`src/rtl/muldiv_pkg.sv`:
```
// ============================================================================
// Module      : muldiv_pkg
// Description : Shared types and helpers for the RV32M multiply/divide block.
// Revision    : 1.0 - initial release
// ============================================================================
`default_nettype none

package muldiv_pkg;

   localparam int XLEN_DEFAULT = 32;
   localparam int DIV_CYCLES   = 32;

   typedef enum logic [2:0] {
      OP_MUL    = 3'b000,
      OP_MULH   = 3'b001,
      OP_MULHSU = 3'b010,
      OP_MULHU  = 3'b011,
      OP_DIV    = 3'b100,
      OP_DIVU   = 3'b101,
      OP_REM    = 3'b110,
      OP_REMU   = 3'b111
   } muldiv_op_e;

   typedef enum logic [2:0] {
      ST_IDLE = 3'd0,
      ST_MUL  = 3'd1,
      ST_DIV  = 3'd2,
      ST_FIX  = 3'd3,
      ST_DONE = 3'd4
   } muldiv_state_e;

   function automatic logic is_div(input muldiv_op_e op);
      return (op == OP_DIV) || (op == OP_DIVU) || (op == OP_REM) || (op == OP_REMU);
   endfunction

   function automatic logic is_rem(input muldiv_op_e op);
      return (op == OP_REM) || (op == OP_REMU);
   endfunction

   function automatic logic is_signed_x(input muldiv_op_e op);
      return (op == OP_MULH) || (op == OP_MULHSU) || (op == OP_DIV) || (op == OP_REM);
   endfunction

   function automatic logic is_signed_y(input muldiv_op_e op);
      return (op == OP_MULH) || (op == OP_DIV) || (op == OP_REM);
   endfunction

endpackage

`default_nettype wire

```
`src/rtl/muldiv_ctrl_div_iter.sv`:
```
// ============================================================================
// Module      : div_iter
// Description : Unsigned radix-2 restoring divider, one quotient bit per step.
// Revision    : 1.0 - initial release
// ============================================================================
`default_nettype none

module div_iter
   import muldiv_pkg::*;
#(
   parameter int XLEN = XLEN_DEFAULT
) (
   input  logic            i_clk,
   input  logic            i_rst_n,
   input  logic            i_load,
   input  logic            i_step,
   input  logic [XLEN-1:0] i_dividend,
   input  logic [XLEN-1:0] i_divisor,
   output logic [XLEN-1:0] o_quo,
   output logic [XLEN-1:0] o_rem,
   output logic            o_done
);

   localparam int CNT_W = $clog2(DIV_CYCLES);

   logic [XLEN-1:0]  r_rem;
   logic [XLEN-1:0]  r_quo;
   logic [XLEN-1:0]  r_dvs;
   logic [CNT_W-1:0] r_cnt;
   logic [XLEN:0]    w_rem_sh;
   logic [XLEN:0]    w_diff;

   // Partial remainder stays below the divisor, so the shifted value fits XLEN+1 bits.
   assign w_rem_sh = {r_rem, r_quo[XLEN-1]};
   assign w_diff   = w_rem_sh - {1'b0, r_dvs};
   assign o_done   = i_step && (r_cnt == '0);
   assign o_quo    = r_quo;
   assign o_rem    = r_rem;

   always_ff @(posedge i_clk or negedge i_rst_n) begin
      if (!i_rst_n) begin
         r_rem <= '0;
         r_quo <= '0;
         r_dvs <= '0;
         r_cnt <= '0;
      end else if (i_load) begin
         r_rem <= '0;
         r_quo <= i_dividend;
         r_dvs <= i_divisor;
         r_cnt <= CNT_W'(DIV_CYCLES - 1);
      end else if (i_step) begin
         if (!w_diff[XLEN]) begin
            r_rem <= w_diff[XLEN-1:0];
            r_quo <= {r_quo[XLEN-2:0], 1'b1};
         end else begin
            r_rem <= w_rem_sh[XLEN-1:0];
            r_quo <= {r_quo[XLEN-2:0], 1'b0};
         end
         r_cnt <= r_cnt - 1'b1;
      end
   end

endmodule

`default_nettype wire

```
`src/rtl/muldiv_ctrl.sv`:
```
// ============================================================================
// Module      : muldiv_ctrl
// Description : RV32M multiply/divide sequencer with handshake, flush and tag.
// Revision    : 1.0 - initial release
// ============================================================================
`default_nettype none

module muldiv_ctrl
   import muldiv_pkg::*;
#(
   parameter int XLEN  = XLEN_DEFAULT,
   parameter int TAG_W = 5
) (
   input  logic             i_clk,
   input  logic             i_rst_n,
   input  logic             i_valid,
   output logic             o_ready,
   input  logic [2:0]       i_op,
   input  logic [XLEN-1:0]  i_x,
   input  logic [XLEN-1:0]  i_y,
   input  logic [TAG_W-1:0] i_tag,
   input  logic             i_flush,
   output logic             o_valid,
   input  logic             i_ready,
   output logic [XLEN-1:0]  o_res,
   output logic [TAG_W-1:0] o_tag,
   output logic             o_busy
);

   localparam logic [XLEN-1:0] C_MIN_NEG = {1'b1, {(XLEN-1){1'b0}}};

   muldiv_state_e    r_state, w_next;
   muldiv_op_e       r_op;
   logic [XLEN-1:0]  r_x, r_y, r_res;
   logic [TAG_W-1:0] r_tag;
   logic             r_neg_q, r_neg_r;

   muldiv_op_e       w_in_op;
   logic             w_accept, w_div_load, w_div_step, w_div_done;
   logic             w_in_sx, w_in_sy, w_y_zero, w_ovf, w_special;
   logic [XLEN-1:0]  w_abs_x, w_abs_y, w_spec_res, w_quo, w_rem;
   logic [XLEN-1:0]  w_mul_res, w_fix_res;
   logic [2*XLEN-1:0] w_mx, w_my, w_prod;

   assign w_in_op   = muldiv_op_e'(i_op);
   assign w_in_sx   = is_signed_x(w_in_op) && i_x[XLEN-1];
   assign w_in_sy   = is_signed_y(w_in_op) && i_y[XLEN-1];
   assign w_abs_x   = w_in_sx ? -i_x : i_x;
   assign w_abs_y   = w_in_sy ? -i_y : i_y;
   assign w_y_zero  = (i_y == '0);
   assign w_ovf     = is_signed_x(w_in_op) && (i_x == C_MIN_NEG) && (i_y == '1);
   assign w_special = w_y_zero || w_ovf;

   // Divide-by-zero wins over overflow; y cannot be both zero and all-ones anyway.
   always_comb begin
      w_spec_res = '0;
      if (w_y_zero)
         w_spec_res = is_rem(w_in_op) ? i_x : '1;
      else
         w_spec_res = is_rem(w_in_op) ? '0 : C_MIN_NEG;
   end

   assign w_mx   = {{XLEN{is_signed_x(r_op) && r_x[XLEN-1]}}, r_x};
   assign w_my   = {{XLEN{is_signed_y(r_op) && r_y[XLEN-1]}}, r_y};
   assign w_prod = w_mx * w_my;
   assign w_mul_res = (r_op == OP_MUL) ? w_prod[XLEN-1:0] : w_prod[2*XLEN-1:XLEN];

   always_comb begin
      w_fix_res = '0;
      if (is_rem(r_op))
         w_fix_res = r_neg_r ? -w_rem : w_rem;
      else
         w_fix_res = r_neg_q ? -w_quo : w_quo;
   end

   assign w_div_step = (r_state == ST_DIV);

   div_iter #(
      .XLEN(XLEN)
   ) u_div_iter (
      .i_clk      (i_clk),
      .i_rst_n    (i_rst_n),
      .i_load     (w_div_load),
      .i_step     (w_div_step),
      .i_dividend (w_abs_x),
      .i_divisor  (w_abs_y),
      .o_quo      (w_quo),
      .o_rem      (w_rem),
      .o_done     (w_div_done)
   );

   always_ff @(posedge i_clk or negedge i_rst_n) begin
      if (!i_rst_n) r_state <= ST_IDLE;
      else          r_state <= w_next;
   end

   always_comb begin
      w_next     = r_state;
      w_accept   = 1'b0;
      w_div_load = 1'b0;
      unique case (r_state)
         ST_IDLE: begin
            if (i_valid && !i_flush) begin
               w_accept = 1'b1;
               if (!is_div(w_in_op)) begin
                  w_next = ST_MUL;
               end else if (w_special) begin
                  w_next = ST_DONE;
               end else begin
                  w_next     = ST_DIV;
                  w_div_load = 1'b1;
               end
            end
         end
         ST_MUL:  w_next = ST_DONE;
         ST_DIV:  if (w_div_done) w_next = ST_FIX;
         ST_FIX:  w_next = ST_DONE;
         ST_DONE: if (i_ready) w_next = ST_IDLE;
         default: w_next = ST_IDLE;
      endcase
      if (i_flush) w_next = ST_IDLE;
   end

   always_ff @(posedge i_clk or negedge i_rst_n) begin
      if (!i_rst_n) begin
         r_op    <= OP_MUL;
         r_x     <= '0;
         r_y     <= '0;
         r_tag   <= '0;
         r_res   <= '0;
         r_neg_q <= 1'b0;
         r_neg_r <= 1'b0;
      end else if (w_accept) begin
         r_op    <= w_in_op;
         r_x     <= i_x;
         r_y     <= i_y;
         r_tag   <= i_tag;
         r_neg_q <= w_in_sx ^ w_in_sy;
         r_neg_r <= w_in_sx;
         if (w_special && is_div(w_in_op)) r_res <= w_spec_res;
      end else if (!i_flush) begin
         if (r_state == ST_MUL)      r_res <= w_mul_res;
         else if (r_state == ST_FIX) r_res <= w_fix_res;
      end
   end

   assign o_ready = (r_state == ST_IDLE) && !i_flush;
   assign o_valid = (r_state == ST_DONE);
   assign o_busy  = (r_state != ST_IDLE);
   assign o_res   = r_res;
   assign o_tag   = r_tag;

endmodule

`default_nettype wire

```
`config.mk`:
```
export PLATFORM = asap7
export DESIGN_NAME = muldiv_ctrl
export DESIGN_NICKNAME = d
export VERILOG_FILES = /design/src/rtl/muldiv_pkg.sv /design/src/rtl/muldiv_ctrl_div_iter.sv /design/src/rtl/muldiv_ctrl.sv
export SDC_FILE = /design/constraint.sdc
export NUM_CORES = 2
export LEC_CHECK = 0
export ABC_AREA = 1
export BUFFER_PORTS_ARGS = -buffer_cell BUFx2_ASAP7_75t_R
export CAP_MARGIN = 20
export CELL_PAD_IN_SITES_DETAIL_PLACEMENT = 1
export CELL_PAD_IN_SITES_GLOBAL_PLACEMENT = 1
export CORE_MARGIN = 2
export CORE_UTILIZATION = 51
export CORNER = BC
export DETAILED_ROUTE_END_ITERATION = 7
export GPL_TIMING_DRIVEN = 0
export PLACE_DENSITY = 0.91
export SLEW_MARGIN = 20
export SYNTH_ARGS = -nofsm -noshare
export SYNTH_HDL_FRONTEND = slang
export SYNTH_SLANG_ARGS = --single-unit
```
`constraint.sdc`:
```
# times in ps, capacitances in fF
create_clock -name i_clk -period 1060 [get_ports i_clk]
set_clock_uncertainty 20 [all_clocks]
set_input_delay 53 -clock i_clk [delete_from_list [all_inputs] [get_ports i_clk]]
set_output_delay 53 -clock i_clk [all_outputs]
set_load 2 [all_outputs]
```
==> key figures <==
Status
  – Status: complete, but fails checks
  – Failing checks: negative hold slack

Drt
  – Via count: between 60,000 and 70,000
  – DR vias/cell: 7.67
  – Final WL: about 27,000 um
  – Drt first pass iters: 6
  – Post-route DRC: 0
  – Detail Route Antenna Nets: 0
  – Routed len/inst: 3.28 um
  – First-iteration detailed-routing DRC count: about 1,700

Setup path
  – Crit start category: flip-flop
  – Element type at the critical path end: flip-flop
  – R2R Path Start: r_op[0]$_DFFE_PN0P_
  – CP required: between 1000 and 1500 ps
  – Worst path slowest cell: DFFASRHQNx1
  – Max FO, Critical Path: 10
  – Kind of critical path: reg2reg
  – FF-to-FF End: o_res[16]$_DFFE_PN0P_
  – CP arrival: roughly 1100 ps
  – R2r setup slk: approximately 33 ps
  – Most common cell on crit path: FAx1
  – CP max stage delay: 61 ps
  – Reg2reg path depth: 33

Min path
  – Worst hold-check path type: in2reg
  – Hold Crit Depth: 3
  – Worst Min Path Start: i_y[17]
  – Hold EP: r_y[17]$_DFFE_PN0P_

Logic synthesis
  – Syn Std Cell Area: 781 um^2
  – Ys async rst share: 100%
  – Yosys Warn Count: 1
  – Commonest register cell after synthesis: DFFASRHQNx1
  – Average cell area after synthesis: 0.106 um^2
  – Sequential element share of the synthesized area: 10.2%
  – Synthesized flop and latch total: 210
  – Post-synth cell types: 45
  – Mapped Cells: about 7,300

CTS
  – H-tree levels: 1
  – Total clock sinks: 210
  – CTS tree: done
  – Clk Latency, worst-skew pair: 70 ps
  – Reg clk slew, reported paths: 19 ps
  – CTS root buffer: BUFx8
  – Num CTS Buffers: 13
  – Max Root-Sink Buffers: 3

STA
  – Fin Setup TNS: 0 ps
  – Highest clock rate: approximately 1000 MHz
  – Final hold viol count: 1
  – Max-slew violation count: 0
  – RSZ-0062 raised after global routing: false
  – Slew at the pin closest to its max-slew limit: 239 ps
  – Fin crit share: 96.9%
  – Fin Hold WS: -0.235 ps
  – Worst slew margin: 25.3%
  – Final setup fails: 0
  – Final min period: around 1000 ps

Global routing
  – Global-route wire length before repair: 38,300 um
  – Vias in the first global route: between 60,000 and 70,000
  – Grt ovf: 0
  – Largest net degree at the start of global routing: 81
  – GRT Total Usage: 17.0%

Finish
  – Synthesis-to-finish area growth: 4.88%
  – Share of post-route cells with drive strength above 1: 20.7%
  – N_diodes: 0
  – Nets: 8,854

Die
  – Initial Util: between 50% and 60%
  – I/O pins: 117
  – Core outline area: 1520 um^2
  – DIE WIDTH: 43.1 um
  – Die area: approximately 1900 um^2
  – Row cnt: 144
  – Die Ht: 43.1 um

Placement
  – Port Buffers: roughly 120
  – Post-DP HPWL: 22,700 um
  – Routability Congestion: slightly below 0.7

Run
  – Max-cap viol count: 0
[area by class of cell]
cell class | count | area (um^2)
buffer | 372 | 27.5
clock buffer | 17 | 4.49
clock inverter | 5 | 0.496
fill | 11825 | 699
inverter | 2186 | 95.7
multi-input combinational | 4575 | 578
sequential | 210 | 79.6
tap | 361 | 10.5
tie | 210 | 9.19
timing repair buffer | 176 | 13.5
[state kept, by name (all words and copies together) (netlist names)]
signal            count
o_res                32
o_tag                 5
r_neg_q               1
r_neg_r               1
r_op                  3
r_state               3
r_x                  32
r_y                  32
u_div_iter.o_quo     32
u_div_iter.o_rem     32
u_div_iter.r_cnt      5
u_div_iter.r_dvs     32
[cells in the mapped netlist (2+ instances only)]
cell,n,area (um^2)
INVx1,2180,95.4
NOR2x1,1258,110
FAx1,1033,211
AO21x1,453,39.6
XOR2x2,443,71.0
BUFx2,360,26.2
AND2x2,308,26.9
NAND2x1,215,18.8
DFFASRHQNx1,210,79.6
AND3x1,174,15.2
OA21x2,119,12.1
AOI21x1,115,13.4
OAI21x1,107,12.5
XNOR2x2,76,12.2
AO32x1,60,7.00
AO22x1,30,3.94
AO221x1,22,3.21
MAJx2,18,2.36
OR2x2,17,1.49
OR3x1,16,1.40
OAI22x1,14,2.04
AND4x1,11,1.12
OA211x2,10,1.17
NAND2x2,9,1.31
AND3x4,8,1.63
NAND3x1,8,1.28
OR4x1,8,0.816
BUFx3,7,0.612
NOR2x2,7,1.02
AND5x1,6,0.700
INVx2,6,0.350
AOI221x1,5,1.02
AOI22x1,5,0.729
AOI211x1,4,0.700
BUFx6f,4,0.583
AND2x4,3,0.437
XOR2x1,3,0.525
AND3x2,2,0.204
NAND3x2,2,0.583
OA22x2,2,0.292
OR5x1,2,0.233
[worst max-delay path: cells and delay by family (launching register included)]
family | cells | cell delay (ps)
and+or+nand+nor | 7 | 141
DFF | 1 | 61
AOI/OAI and AO/OA | 5 | 81
buffers and inverters | 10 | 230
xor gates and xnor gates | 3 | 99
adders and majority gates | 8 | 355
[kinds of logic after synthesis]
kind of cell    after synthesis  share of synthesized area [%]
compound gates              946                           12.5
xor+xnor                    523                           10.7
fa+ha+maj                  1051                           27.3
buf+inv                    2558                           15.8
flops                       210                           10.2
other cells                   1                        0.00560
simple gates               2055                           23.5
[layout by cell type, fill, tap and decap left out, types with 174 or more instances in the layout]
cell type / n
AND2x2: 308
AND3x1: 174
AO21x1: 453
BUFx2: 527
DFFASRHQNx1: 210
FAx1: 1033
INVx1: 2180
NAND2x1: 215
NOR2x1: 1258
TIEHIx1: 210
XOR2x2: 443
[worst max-delay path by stage]
stage / from / end / slack, ps / depth (start not counted)
4_1_cts: r_op[0]$_DFFE_PN0P_ / o_res[24]$_DFFE_PN0P_ / 2 / 34
3_5_place_dp: r_op[0]$_DFFE_PN0P_ / o_res[24]$_DFFE_PN0P_ / 10 / 34
2_1_floorplan: r_x[2]$_DFFE_PN0P_ / o_res[22]$_DFFE_PN0P_ / 139 / 45
5_1_grt: r_x[1]$_DFFE_PN0P_ / o_res[18]$_DFFE_PN0P_ / 14 / 44
6_report: r_op[0]$_DFFE_PN0P_ / o_res[16]$_DFFE_PN0P_ / 33 / 33
3_3_place_gp: r_op[0]$_DFFE_PN0P_ / o_res[16]$_DFFE_PN0P_ / 35 / 33
[layer usage]
layer / global-route usage, % / routed length [um] / vias to the layer above / part of all wire, %
M1: - / - / 19497 / -
M2: 32.4 / 6600 / 35479 / 25
M3: 35.8 / 13300 / 6318 / 50
M4: 8.44 / 4970 / 856 / 19
M5: 6.39 / 1690 / 46 / 6.3
M6: 0.198 / 72 / 6 / 0.27
M7: 0.107 / 27 / - / 0.10
[timing repair]
action	in CTS	in global routing
resized for setup	0	1
setup buffers	0	6
setup endpoints to repair	0	22
endpoints found under the hold margin	104	3
hold buffers	49	3
[through the flow]
stage	worst slack, ps	instance area (um^2)	util [%]	hold slack, ps	instances
5_1_grt	13.6	819	54.0	0.0467	8112
2_1_floorplan	139	790	-	16.1	7553
3_3_place_gp	35.0	809	53.3	17.8	8030
4_1_cts	2.07	819	53.9	0.0854	8103
3_5_place_dp	9.59	810	53.4	19.9	8032
6_report	32.5	819	54.0	-0.235	8112
Power is not shown: default switching activity piles up to over one toggle a cycle in this logic, so the estimate is an artifact.
